[src/rtl/spi_flash_arbiter.sv]
`timescale 1ns/1ps
// spi_flash_arbiter: hands the SPI config flash between the 6809 SPI master and the FT2232 programming port
module spi_flash_arbiter #(
  parameter int SYNC_STAGES     = 2,
  parameter int CPU_IDLE_CYCLES = 4,
  parameter int HALT_TIMEOUT    = 1024,
  parameter int RESET_HOLD      = 16
) (
  input  logic       i_CLK,
  input  logic       i_RST_N,
  input  logic       i_FT_CS,
  input  logic       i_CPU_SPI_CS,
  input  logic       i_CPU_BA,
  input  logic       i_CPU_BS,
  output logic       o_GRANT_FT,
  output logic       o_GRANT_CPU,
  output logic       o_FT_READY,
  output logic       o_HALT,
  output logic       o_RESET,
  output logic       o_FAULT,
  output logic [2:0] o_STATE
);
  localparam int IW = CPU_IDLE_CYCLES > 1 ? $clog2(CPU_IDLE_CYCLES) : 1;
  localparam int TW = HALT_TIMEOUT > 1 ? $clog2(HALT_TIMEOUT) : 1;
  localparam int HW = RESET_HOLD > 1 ? $clog2(RESET_HOLD) : 1;
  localparam logic [IW-1:0] IDLE_MAX = IW'(CPU_IDLE_CYCLES - 1);
  localparam logic [TW-1:0] TO_MAX   = TW'(HALT_TIMEOUT - 1);
  localparam logic [HW-1:0] HOLD_MAX = HW'(RESET_HOLD - 1);

  typedef enum logic [2:0] {
    CPU_OWN  = 3'd0,
    WAIT_CPU = 3'd1,
    HALT_REQ = 3'd2,
    FT_OWN   = 3'd3,
    RELEASE  = 3'd4
  } state_t;

  state_t state, state_n;
  logic [SYNC_STAGES-1:0] ft_sr, cpu_sr, ba_sr, bs_sr;
  logic [IW-1:0] idle_cnt;
  logic [TW-1:0] to_cnt;
  logic [HW-1:0] hold_cnt;
  logic ft_req, cpu_cs_s, ack, timeout;

  assign ft_req   = !ft_sr[SYNC_STAGES-1];
  assign cpu_cs_s = cpu_sr[SYNC_STAGES-1];
  assign ack      = ba_sr[SYNC_STAGES-1] && bs_sr[SYNC_STAGES-1];
  assign timeout  = state == HALT_REQ && ft_req && !ack && to_cnt == TO_MAX;
  assign o_STATE  = state;

  // Synchronizers for the asynchronous inputs, reset to their inactive levels
  always_ff @(posedge i_CLK or negedge i_RST_N)
    if (!i_RST_N) begin
      ft_sr  <= '1;
      cpu_sr <= '1;
      ba_sr  <= '0;
      bs_sr  <= '0;
    end else begin
      ft_sr  <= {ft_sr[SYNC_STAGES-2:0], i_FT_CS};
      cpu_sr <= {cpu_sr[SYNC_STAGES-2:0], i_CPU_SPI_CS};
      ba_sr  <= {ba_sr[SYNC_STAGES-2:0], i_CPU_BA};
      bs_sr  <= {bs_sr[SYNC_STAGES-2:0], i_CPU_BS};
    end

  // Next-state: abort on request loss takes priority, ack beats a simultaneous timeout
  always_comb begin
    state_n = state;
    case (state)
      CPU_OWN:  state_n = ft_req ? WAIT_CPU : CPU_OWN;
      WAIT_CPU: state_n = !ft_req ? CPU_OWN : (cpu_cs_s && idle_cnt == IDLE_MAX) ? HALT_REQ : WAIT_CPU;
      HALT_REQ: state_n = !ft_req ? RELEASE : ack ? FT_OWN : to_cnt == TO_MAX ? RELEASE : HALT_REQ;
      FT_OWN:   state_n = ft_req ? FT_OWN : RELEASE;
      RELEASE:  state_n = hold_cnt == HOLD_MAX ? CPU_OWN : RELEASE;
      default:  state_n = RELEASE;
    endcase
  end

  // State register and saturating per-state counters, each cleared outside its own state
  always_ff @(posedge i_CLK or negedge i_RST_N)
    if (!i_RST_N) begin
      state    <= CPU_OWN;
      idle_cnt <= '0;
      to_cnt   <= '0;
      hold_cnt <= '0;
    end else begin
      state    <= state_n;
      idle_cnt <= (state != WAIT_CPU || !cpu_cs_s) ? '0 : idle_cnt == IDLE_MAX ? idle_cnt : idle_cnt + IW'(1);
      to_cnt   <= state != HALT_REQ ? '0 : to_cnt == TO_MAX ? to_cnt : to_cnt + TW'(1);
      hold_cnt <= state != RELEASE ? '0 : hold_cnt == HOLD_MAX ? hold_cnt : hold_cnt + HW'(1);
    end

  // Outputs registered from the next state so they change on the entry edge
  always_ff @(posedge i_CLK or negedge i_RST_N)
    if (!i_RST_N) begin
      o_GRANT_CPU <= 1'b1;
      o_GRANT_FT  <= 1'b0;
      o_FT_READY  <= 1'b0;
      o_HALT      <= 1'b0;
      o_RESET     <= 1'b0;
      o_FAULT     <= 1'b0;
    end else begin
      o_GRANT_CPU <= state_n == CPU_OWN || state_n == WAIT_CPU;
      o_GRANT_FT  <= state_n == FT_OWN;
      o_FT_READY  <= state_n == FT_OWN;
      o_HALT      <= state_n == HALT_REQ || state_n == FT_OWN;
      o_RESET     <= state_n == RELEASE;
      o_FAULT     <= o_FAULT || timeout;
    end
endmodule
[config.mk]
export PLATFORM = asap7
export DESIGN_NAME = spi_flash_arbiter
export DESIGN_NICKNAME = d
export VERILOG_FILES = /design/src/rtl/spi_flash_arbiter.sv
export SDC_FILE = /design/constraint.sdc
export NUM_CORES = 1
export LEC_CHECK = 0
export BUFFER_PORTS_ARGS = -buffer_cell BUFx2_ASAP7_75t_R
export CAP_MARGIN = 20
export CORE_MARGIN = 1.5
export CORE_UTILIZATION = 60
export CORNER = BC
export CTS_BUF_LIST = BUFx4_ASAP7_75t_R BUFx8_ASAP7_75t_R
export DETAILED_ROUTE_END_ITERATION = 16
export HOLD_SLACK_MARGIN = 8.0
export PLACE_DENSITY = 0.79
export SETUP_SLACK_MARGIN = 40.0
export SYNTH_ARGS = -nofsm -noshare
export SYNTH_HDL_FRONTEND = slang
export SYNTH_SLANG_ARGS = --single-unit
[constraint.sdc]
# times in ps, capacitances in fF
create_clock -name i_CLK -period 175 [get_ports i_CLK]
set_input_delay 8.75 -clock i_CLK [delete_from_list [all_inputs] [get_ports i_CLK]]
set_output_delay 8.75 -clock i_CLK [all_outputs]
set_load 3 [all_outputs]
[asap7_excerpts/config.mk]
# Some lines of asap7/config.mk
# A value set with ?= is a default, which the design's own settings replace.
export DONT_USE_CELLS          = *x1p*_ASAP7* *xp*_ASAP7*
export DONT_USE_CELLS          += SDF* ICG*
export IO_PLACER_H             ?= M4
export IO_PLACER_V             ?= M5
export PLACE_DENSITY ?= 0.60
export MIN_ROUTING_LAYER       ?= M2
export MIN_CLK_ROUTING_LAYER   ?= M4
export MAX_ROUTING_LAYER       ?= M7
[asap7_excerpts/tech.lef]
# Some lines of asap7/lef/asap7_tech_1x_201209.lef
LAYER M2
  TYPE ROUTING ;
  DIRECTION HORIZONTAL ;
  WIDTH 0.018 ;
  PITCH 0.045 0.036 ;
END M2
LAYER M3
  TYPE ROUTING ;
  DIRECTION VERTICAL ;
  PITCH 0.036 ;
  WIDTH 0.018 ;
END M3
LAYER M4
  TYPE ROUTING ;
  DIRECTION HORIZONTAL ;
  PITCH 0.048 ;
  WIDTH 0.024 ;
END M4
LAYER M5
  TYPE ROUTING ;
  DIRECTION VERTICAL ;
  PITCH 0.048 ;
  WIDTH 0.024 ;
END M5
LAYER M6
  TYPE ROUTING ;
  DIRECTION HORIZONTAL ;
  PITCH 0.064 ;
  WIDTH 0.032 ;
END M6
LAYER M7
  TYPE ROUTING ;
  DIRECTION VERTICAL ;
  PITCH 0.064 ;
  WIDTH 0.032 ;
  TYPE ROUTING ;
  DIRECTION VERTICAL ;
END M7
# Some lines of asap7/lef/asap7sc7p5t_28_R_1x_220121a.lef
SITE asap7sc7p5t
  CLASS CORE ;
  SIZE 0.054 BY 0.270 ;
END asap7sc7p5t
[asap7_excerpts/setRC.tcl]
# Some lines of asap7/setRC.tcl
# Resistance in kohm and capacitance in fF, per um of wire. Final timing uses extracted values instead.
set_layer_rc -layer M2 -resistance 4.62311E-02 -capacitance 1.84542E-01
set_layer_rc -layer M3 -resistance 3.63251E-02 -capacitance 1.53955E-01
set_layer_rc -layer M4 -resistance 2.03083E-02 -capacitance 1.89434E-01
set_layer_rc -layer M5 -resistance 1.93005E-02 -capacitance 1.71593E-01
set_layer_rc -layer M6 -resistance 1.18619E-02 -capacitance 1.76146E-01
set_layer_rc -layer M7 -resistance 1.25311E-02 -capacitance 1.47030E-01
set_wire_rc -signal -resistance 3.23151E-02 -capacitance 1.73323E-01
set_wire_rc -clock -resistance 5.13971E-02 -capacitance 1.44549E-01
[asap7_excerpts/cells.lib]
/* Excerpt of the cell library that the flow read, with its values unchanged. Cells: for some kinds
   of gate, the type with the most total area after synthesis. It also covers part of the worst
   setup path after layout. Delay tables are given for some arcs of that path, cut to the rows and
   columns near its slews and loads. Further tables are examples, with their first few index points
   only. Units and nominal conditions, the same in each file, are given once. Other cells,
   attributes and tables are omitted. */
/* asap7/lib/NLDM/asap7sc7p5t_AO_RVT_FF_nldm_211120.lib.gz */
library (asap7sc7p5t_AO_RVT_FF_nldm_211120) {
  delay_model : table_lookup;
  capacitive_load_unit (1,ff);
  leakage_power_unit : "1pW";
  time_unit : "1ps";
  voltage_unit : "1V";
  nom_temperature : 0;
  nom_voltage : 0.77;
  operating_conditions (PVT_0P77V_0C) {
    process : 1;
    temperature : 0;
    voltage : 0.77;
  }
  cell (AOI211x1_ASAP7_75t_R) {
    area : 0.17496;
    leakage_power () {
      value : 49.4074;
    }
    pin (Y) {
      direction : output;
      function : "(!A1 * !B * !C) + (!A2 * !B * !C)";
    }
    pin (A1) {
      direction : input;
      capacitance : 0.91577;
    }
    pin (A2) {
      direction : input;
      capacitance : 0.997;
    }
    pin (B) {
      direction : input;
      capacitance : 0.975073;
    }
    pin (C) {
      direction : input;
      capacitance : 1.05968;
    }
  }
}
/* asap7/lib/NLDM/asap7sc7p5t_INVBUF_RVT_FF_nldm_220122.lib.gz */
library (asap7sc7p5t_INVBUF_RVT_FF_nldm_211120) {
  lu_table_template (delay_template_7x7_x1) {
    variable_1 : input_net_transition;
    variable_2 : total_output_net_capacitance;
  }
  cell (BUFx3_ASAP7_75t_R) {
    area : 0.08748;
    pin (Y) {
      direction : output;
      function : "A";
      timing () {
        related_pin : "A";
        timing_sense : positive_unate;
        timing_type : combinational;
        cell_fall (delay_template_7x7_x1) {
          index_1 ("10, 20, 40");
          index_2 ("2.88, 5.76");
          values ( \
            "15.4008, 18.1104", \
            "18.4813, 21.196", \
            "23.1935, 26.0286" \
          );
        }
      }
    }
    pin (A) {
      direction : input;
      capacitance : 0.693513;
    }
  }
  cell (INVx1_ASAP7_75t_R) {
    area : 0.04374;
    leakage_power () {
      value : 32.6162;
    }
    pin (Y) {
      direction : output;
      function : "!A";
    }
    pin (A) {
      direction : input;
      capacitance : 0.683716;
    }
  }
}
/* asap7/lib/NLDM/asap7sc7p5t_OA_RVT_FF_nldm_211120.lib.gz */
library (asap7sc7p5t_OA_RVT_FF_nldm_211120) {
  lu_table_template (delay_template_7x7_x1) {
    variable_1 : input_net_transition;
    variable_2 : total_output_net_capacitance;
  }
  cell (OA211x2_ASAP7_75t_R) {
    area : 0.11664;
    pin (Y) {
      direction : output;
      function : "(A1 * B * C) + (A2 * B * C)";
      timing () {
        related_pin : "A1";
        timing_sense : positive_unate;
        timing_type : combinational;
        cell_fall (delay_template_7x7_x1) {
          index_1 ("10, 20");
          index_2 ("1.44, 2.88, 5.76");
          values ( \
            "23.382, 26.1797, 30.7215", \
            "25.5373, 28.3181, 32.8476" \
          );
        }
      }
    }
    pin (A1) {
      direction : input;
      capacitance : 0.541166;
    }
    pin (A2) {
      direction : input;
      capacitance : 0.570419;
    }
    pin (B) {
      direction : input;
      capacitance : 0.437017;
    }
    pin (C) {
      direction : input;
      capacitance : 0.447261;
    }
  }
  cell (OAI21x1_ASAP7_75t_R) {
    area : 0.11664;
    leakage_power () {
      value : 91.5746;
    }
    pin (Y) {
      direction : output;
      function : "(!A1 * !A2) + (!B)";
    }
    pin (A1) {
      direction : input;
      capacitance : 1.23921;
    }
    pin (A2) {
      direction : input;
      capacitance : 1.07892;
    }
    pin (B) {
      direction : input;
      capacitance : 1.37889;
    }
  }
}
/* asap7/lib/NLDM/asap7sc7p5t_SIMPLE_RVT_FF_nldm_211120.lib.gz */
library (asap7sc7p5t_SIMPLE_RVT_FF_nldm_250407) {
  lu_table_template (delay_template_7x7) {
    variable_1 : input_net_transition;
    variable_2 : total_output_net_capacitance;
  }
  cell (OR3x1_ASAP7_75t_R) {
    area : 0.08748;
    pin (Y) {
      direction : output;
      function : "(A) + (B) + (C)";
      timing () {
        related_pin : "A";
        timing_sense : positive_unate;
        timing_type : combinational;
        cell_fall (delay_template_7x7) {
          index_1 ("10, 20, 40");
          index_2 ("1.44, 2.88");
          values ( \
            "21.7854, 26.045", \
            "24.6317, 28.8915", \
            "29.1725, 33.542" \
          );
        }
      }
    }
    pin (A) {
      direction : input;
      capacitance : 0.653695;
    }
    pin (B) {
      direction : input;
      capacitance : 0.613187;
    }
    pin (C) {
      direction : input;
      capacitance : 0.646268;
    }
  }
  cell (OR4x1_ASAP7_75t_R) {
    area : 0.10206;
    cell_leakage_power : 68.2901;
    leakage_power () {
      value : 68.2901;
    }
    pin (Y) {
      direction : output;
      function : "(A) + (B) + (C) + (D)";
      timing () {
        related_pin : "D";
        timing_sense : positive_unate;
        timing_type : combinational;
        cell_fall (delay_template_7x7) {
          index_1 ("10, 20");
          index_2 ("2.88, 5.76");
          values ( \
            "33.85, 41.7729", \
            "35.3639, 43.2724" \
          );
        }
      }
    }
    pin (A) {
      direction : input;
      capacitance : 0.65693;
    }
    pin (B) {
      direction : input;
      capacitance : 0.613645;
    }
    pin (C) {
      direction : input;
      capacitance : 0.612334;
    }
    pin (D) {
      direction : input;
      capacitance : 0.630443;
    }
  }
}
/* asap7/lib/NLDM/asap7sc7p5t_SEQ_RVT_FF_nldm_220123.lib */
library (asap7sc7p5t_SEQ_RVT_FF_nldm_220123) {
  lu_table_template (delay_template_7x7) {
    variable_1 : input_net_transition;
    variable_2 : total_output_net_capacitance;
  }
  power_lut_template (passive_power_template_7x1) {
    variable_1 : input_transition_time;
  }
  cell (DFFASRHQNx1_ASAP7_75t_R) {
    area : 0.37908;
    leakage_power () {
      value : 190.671;
    }
    pin (QN) {
      direction : output;
      function : "IQN";
      timing () {
        related_pin : "CLK";
        timing_sense : non_unate;
        timing_type : rising_edge;
        cell_fall (delay_template_7x7) {
          index_1 ("5, 10, 20");
          index_2 ("0.72, 1.44, 2.88");
          values ( \
            "36.5224, 40.4407, 46.7566", \
            "38.0546, 41.9779, 48.2945", \
            "40.8568, 44.7739, 51.0991" \
          );
        }
      }
    }
    pin (CLK) {
      direction : input;
      capacitance : 0.503152;
      internal_power () {
        when : "(!D * !RESETN * !SETN * !QN)";
        rise_power (passive_power_template_7x1) {
          index_1 ("5, 10, 20");
          values ( \
            "0.3345, 0.32966, 0.324972" \
          );
        }
      }
    }
    pin (D) {
      direction : input;
      capacitance : 0.623429;
    }
    pin (RESETN) {
      direction : input;
      capacitance : 0.802909;
    }
    pin (SETN) {
      direction : input;
      capacitance : 1.16446;
    }
    ff (IQN,IQNN) {
      clear : "!SETN";
      clocked_on : "CLK";
      next_state : "!D";
      preset : "!RESETN";
    }
  }
}
After elaboration in Yosys (flattened, before gate mapping). Cells that the tools add are included.

Equal/unequal tests: 17. $mul: 0. Divide/modulo/power cells: 0. Magnitude comparators: 0. Bitwise logic cells: 0. Reductions and logical operators: 14. Shift operators: 0. $add $sub $neg: 3. Muxes and demuxes: 15.

Operator list (number): 10-bit 2-to-1 mux (2); 3-bit 2-to-1 mux (5); 3-bit one-hot mux with 5 select lines (1); 3-bit by 2-bit equality test with 1-bit output, second input constant (4); 10-bit by 1-bit adder with 10-bit output, second input constant (1); 10-bit equality test, second input constant (1); 2-bit 2-to-1 mux (4); 4-bit 2-to-1 mux (2); 3-bit by 1-bit equality test with 1-bit output, second input constant (2); 3-bit equality test, second input constant (2); 3-bit logical NOT (2); 2-bit != test, second input constant (3); 1-bit logical AND (5); 4-bit by 1-bit adder with 4-bit output, second input constant (1); 4-bit equality test, second input constant (1); 1-bit logical OR (4); 1-bit logical NOT (3); 3-bit by 1-bit != test with 1-bit output, second input constant (1); 3-bit by 2-bit != test with 1-bit output, second input constant (1); 3-bit != test, second input constant (1); 2-bit by 1-bit adder with 2-bit output, second input constant (1); 2-bit equality test, second input constant (1); 1-bit 2-to-1 mux (1).

Latch bits: 0. Output and inout port bits: 9. Memory bits (writable): 0. Word-level logic and storage cells: 62. Memory bits (read-only): 0. Input bits: 6. Memories: 0. Flip-flop bits (word level): 32.

Logic depth before layout (Yosys ltp).
Depth after elaboration: 7. Depth in mapped cells: 5. Mapped depth without buffers: 3.

Worst setup path after synthesis. No wires, ideal clock.

Kind: reg-to-reg. Start: register to_cnt[0]. End: register o_GRANT_CPU. Arrival: 160.8 ps. Data required time: 169.1 ps. Library setup time: 5.9 ps. Cell stages (with the launch flop): 5. Period minus slack after synthesis: 166.8 ps. Slack: 8.2 ps. Path buffers: 1. Path through: DFFASRHQNx1 > OR4x1 > BUFx3 > OR4x1 > OA211x2.

Word-level cells in the longest chain between the ends: 7. Elaborated cells between the ends (all ways): 8. Classes of those cells: eq/ne (2); mux (4); reduce/logical (2).

Ends and longest elaborated chain: start, declared (RTL line 41) `logic [TW-1:0] to_cnt;`; start signal, assigned (RTL line 88) `to_cnt <= state != HALT_REQ ? '0 : to_cnt == TO_MAX ? to_cnt : to_cnt + TW'(1);`; 10-bit equality test (*) (RTL line 71) `HALT_REQ: state_n = !ft_req ? RELEASE : ack ? FT_OWN : to_cnt == TO_MAX ? RELEASE : HALT_REQ;`; 3-bit 2-to-1 mux (*) (3 in series) (RTL line 71); 3-bit one-hot mux with 5 select lines (*) (RTL line 68) `case (state)`; 3-bit by 1-bit equality test with 1-bit output / 3-bit logical NOT (equally long branches) (RTL line 102) `o_GRANT_CPU <= state_n == CPU_OWN || state_n == WAIT_CPU;`; 1-bit logical OR (*) (RTL line 102); end signal, assigned (RTL line 95) `o_GRANT_CPU <= 1'b1;`; end signal, assigned (RTL line 102); end, declared (RTL line 16) `output logic o_GRANT_CPU,`.

Every way passes the cells marked *; elsewhere a longest branch is shown, timed or not. A chain may end at the register's enable or synchronous reset.

Final worst setup path.
Start: register to_cnt[1]. End: register to_cnt[5].

Word-level cells in the longest chain between the ends: 3. Elaborated cells between the ends (all ways): 5. Classes of those cells: add/sub (1); eq/ne (2); mux (2).

Ends and longest elaborated chain (RTL line): 10-bit by 1-bit adder with 10-bit output (88); 10-bit 2-to-1 mux (2 in series) (88).

Several ways; a longest one is shown, not always the timed one. The select of a mux whose other input is x is not followed.

Cells and area after synthesis, for the excerpt's cell types.
Cells by type: DFFASRHQNx1 (number 30, total area 11.372 um2); AOI211x1 (number 6, total area 1.050 um2); OAI21x1 (number 9, total area 1.050 um2); INVx1 (number 21, total area 0.919 um2); OA211x2 (number 7, total area 0.816 um2); OR4x1 (number 8, total area 0.816 um2); OR3x1 (number 6, total area 0.525 um2); BUFx3 (number 2, total area 0.175 um2); types not in the excerpt (17) (number 38, total area 3.645 um2); total (number 127, total area 20.368 um2).

Worst setup path after layout, arc by arc. With extracted wires. A load is pins plus wire; the timer also models wire resistance, so a delay can differ from the table's value at that load.

Kind: reg-to-reg. Launch clock arrival: 39.1 ps.

Arc by arc: DFFASRHQNx1 (timing arc CLK -> QN, transitions rise -> fall, input wire delay 0.0 ps, slew at the input 13.4 ps, load 1.57 fF, arc delay 43.4 ps); OR4x1 (timing arc D -> Y, transitions fall -> fall, input wire delay 0.1 ps, slew at the input 19.9 ps, load 3.52 fF, arc delay 36.9 ps); BUFx3 (timing arc A -> Y, transitions fall -> fall, input wire delay 0.4 ps, slew at the input 24.8 ps, load 4.96 fF, arc delay 21.4 ps); OR3x1 (timing arc A -> Y, transitions fall -> fall, input wire delay 0.3 ps, slew at the input 12.5 ps, load 1.78 fF, arc delay 23.4 ps); OA211x2 (timing arc A1 -> Y, transitions fall -> fall, input wire delay 0.1 ps, slew at the input 14.1 ps, load 0.66 fF, arc delay 22.8 ps).

Arrival: 188.1 ps. Data required time: 210.4 ps. Slack: 22.3 ps.

==> impl_metrics.py <==
metrics = {
    "yosys": {
        "ys_types": 25,
        "synth_fa_ha_area_share_pct": 0,
        "ys_seq_area_share_pct": 55.8,
        "synth-simple-area-share_pct": 14.0,
        "async_flop_share_pct": 100,
        "synth-xor-area-share_pct": 0.787,
        "ys_warn_count": 1,
        "synth_area_um2": 20.4,
        "syn_avg_cell_area_um2": 0.160,
        "synth_comb_area_leader": "compound AO/OA/AOI/OAI gates",
        "synthFlopType": "DFFASRHQNx1",
        "ys_ff_latch": 30,
        "synth_compound_area_share_pct": 19.9,
        "synthCells": 127,
    },
    "sta": {
        "setup_tns_ps": 0,
        "rsz0062_at_grt": "yes",
        "drv_slew": 0,
        "finalHoldViolations": 0,
        "max_freq_ghz": 6.55,
        "min_period_over_period_pct": 87.3,
        "slew_headroom_pct": 75.9,
        "fin_worst_skew_ps": 2.21,
        "fin_ws_ps": 22.3,
        "hold_slack_ps": 13.3,
        "finalSetupViolCount": 0,
        "period_minus_slack_ps": 153,
        "tightest_slew_ps": 77.1,
    },
    "global_route": {
        "grt_max_degree": 26,
        "grt_pass1_vias": 1366,
        "grt_pass1_wl_um": 647,
        "grt_use_total_pct": 6.55,
        "overflow": 0,
    },
    "job": {
        "drv_cap": 0,
    },
    "setup_path": {
        "r2r_slack_ps": 22,
        "start_kind": "flip-flop",
        "end_kind": "flip-flop",
        "cp.arrival_ps": 188,
        "crit_fanout": 6,
        "crit_required_ps": 210,
        "crit_type": "flip-flop to flip-flop",
    },
    "detailed_routing": {
        "postRouteAntennaNets": 0,
        "firstDrtPassIters": 3,
        "wl_um": 397,
        "dr.first_iter.drc_count": 41,
        "post_drt_wl_per_cell_um": 1.56,
        "vias": 1506,
        "drc": 0,
        "routed_via_density": 5.93,
    },
    "finish": {
        "n_fill_cell": 126,
        "final_common_cell": "BUFx2",
        "fin_cells": 254,
        "drive_gt1_share_pct": 42.0,
        "layout.nets": 218,
        "multi_input_area_um2": 7.35,
        "antennaDiodeCount": 0,
        "seq_area_um2": 11.4,
        "layout_common_cells": "BUFx2 (32), DFFASRHQNx1 (30), TIEHIx1 (30)",
        "area_growth_pct": 37.0,
    },
    "placed_design": {
        "pre_cts_ws_ps": 16.7,
        "gp_congestion": 0.504,
        "dp.cells": 212,
        "dp_hpwl_um": 253,
        "portBuffers": 14,
    },
    "clocking": {
        "cts_sinks": 30,
        "tritoncts": "done",
        "cts_buffer_depth": 2,
        "cts_inserted_buffers": 5,
        "cts-root-buf": "BUFx4",
        "clk_latency_ps": 40,
        "htreeDepth": 2,
        "clk_pin_slew_ps": 14,
    },
    "min_path": {
        "hold_class": "primary input to async pin",
    },
    "pwr": {
        "vdd_drop_max_v": 0.0130,
        "power.leakage_nw": 14.3,
        "finalPower_w": 0.000424,
        "p_per_area_mw_per_mm2": 15200,
    },
    "die": {
        "pin_count": 15,
        "start_util_pct": 62.2,
        "rows": 21,
        "die-area_um2": 77.9,
        "dieWidth_um": 8.83,
        "die_h_um": 8.83,
        "core_um2": 32.8,
    },
    "status": {
        "status": "completed",
    },
}
sequential cells by signal, summed over array words and instances (netlist names), 2 cells and up:
name      count
to_cnt       10
hold_cnt      4
ba_sr         2
bs_sr         2
cpu_sr        2
ft_sr         2
idle_cnt      2
o_STATE       2
kinds of logic (layout without fill, tap and decap cells):
logic type / after synthesis / count (layout)
AOI/OAI and AO/OA: 33 / 33
xor gates and xnor gates: 1 / 1
buffers and inverters: 32 / 87
DFF: 30 / 30
other: 1 / 30
and+or+nand+nor: 30 / 31
power by group:
part           switching [W]  internal [W]  total (W)
registers         0.00000589      0.000173   0.000179
clock network      0.0000845     0.0000966   0.000181
logic              0.0000346     0.0000292  0.0000638
total               0.000125      0.000299   0.000424
cell usage after synthesis (2+ instances only):
master	instances	area share, %
OAI21x1	9	5.2
BUFx6f	2	1.4
BUFx3	2	0.86
NAND2x1	2	0.86
OR4x1	8	4.0
BUFx2	6	2.1
OR3x1	6	2.6
NOR2x1	6	2.6
AOI211x1	6	5.2
INVx1	21	4.5
AOI21x1	2	1.1
AND2x2	3	1.3
DFFASRHQNx1	30	56
OA211x2	7	4.0
OA21x2	6	3.0
AO21x1	2	0.86
worst paths after layout:
check                               start   endpoint  cells past startpoint
worst min-delay path              i_RST_N  cpu_sr[1]                      5
worst max register to register  to_cnt[1]  to_cnt[5]                      4
min in group i_CLK                i_FT_CS   ft_sr[0]                      5
worst min register to register   ba_sr[0]   ba_sr[1]                      1
worst max-delay path            to_cnt[1]  to_cnt[5]                      4
max in group asynchronous         i_RST_N   bs_sr[1]                      5
layer usage:
metal	vias to the layer above	GRT usage (%)	wire [um]
M5	0	2.01	10
M1	565	-	-
M6	0	0	0
M4	12	2.06	43
M2	815	13.8	128
M3	114	14.0	214
M7	-	0	0
layout make-up:
class	count	share of cell area (%)
Inverter	22	3.76
Clock inverter	1	0.261
Timing Repair Buffer	58	17.3
Multi-Input combinational cell	65	26.3
Tie cell	30	4.70
Sequential cell	30	40.8
Tap cell	42	4.39
Clock buffer	6	2.46
stage by stage:
stage / area (um2) / util (%)
2_1_floorplan: 21.7 / -
3_3_place_gp: 23.9 / 72.9
3_5_place_dp: 23.9 / 72.9
4_1_cts: 27.0 / 82.6
5_1_grt: 27.9 / 85.2
6_report: 27.9 / 85.2
timing repair:
item | in CTS | in global routing
setup buffers | 7 | 6
cloned | 1 | 0
hold endpoints to repair | 34 | 0
hold buffers | 21 | 0
setup endpoints to repair | 19 | 22
pin swaps | 11 | 2
gates resized for setup | 5 | 9
worst max-delay path: stages, from the launching register on:
cell         delay [ps]
DFFASRHQNx1          43
OR4x1                37
BUFx3                21
OR3x1                23
OA211x2              23
No activity file was read; power rests on OpenSTA's default activity.
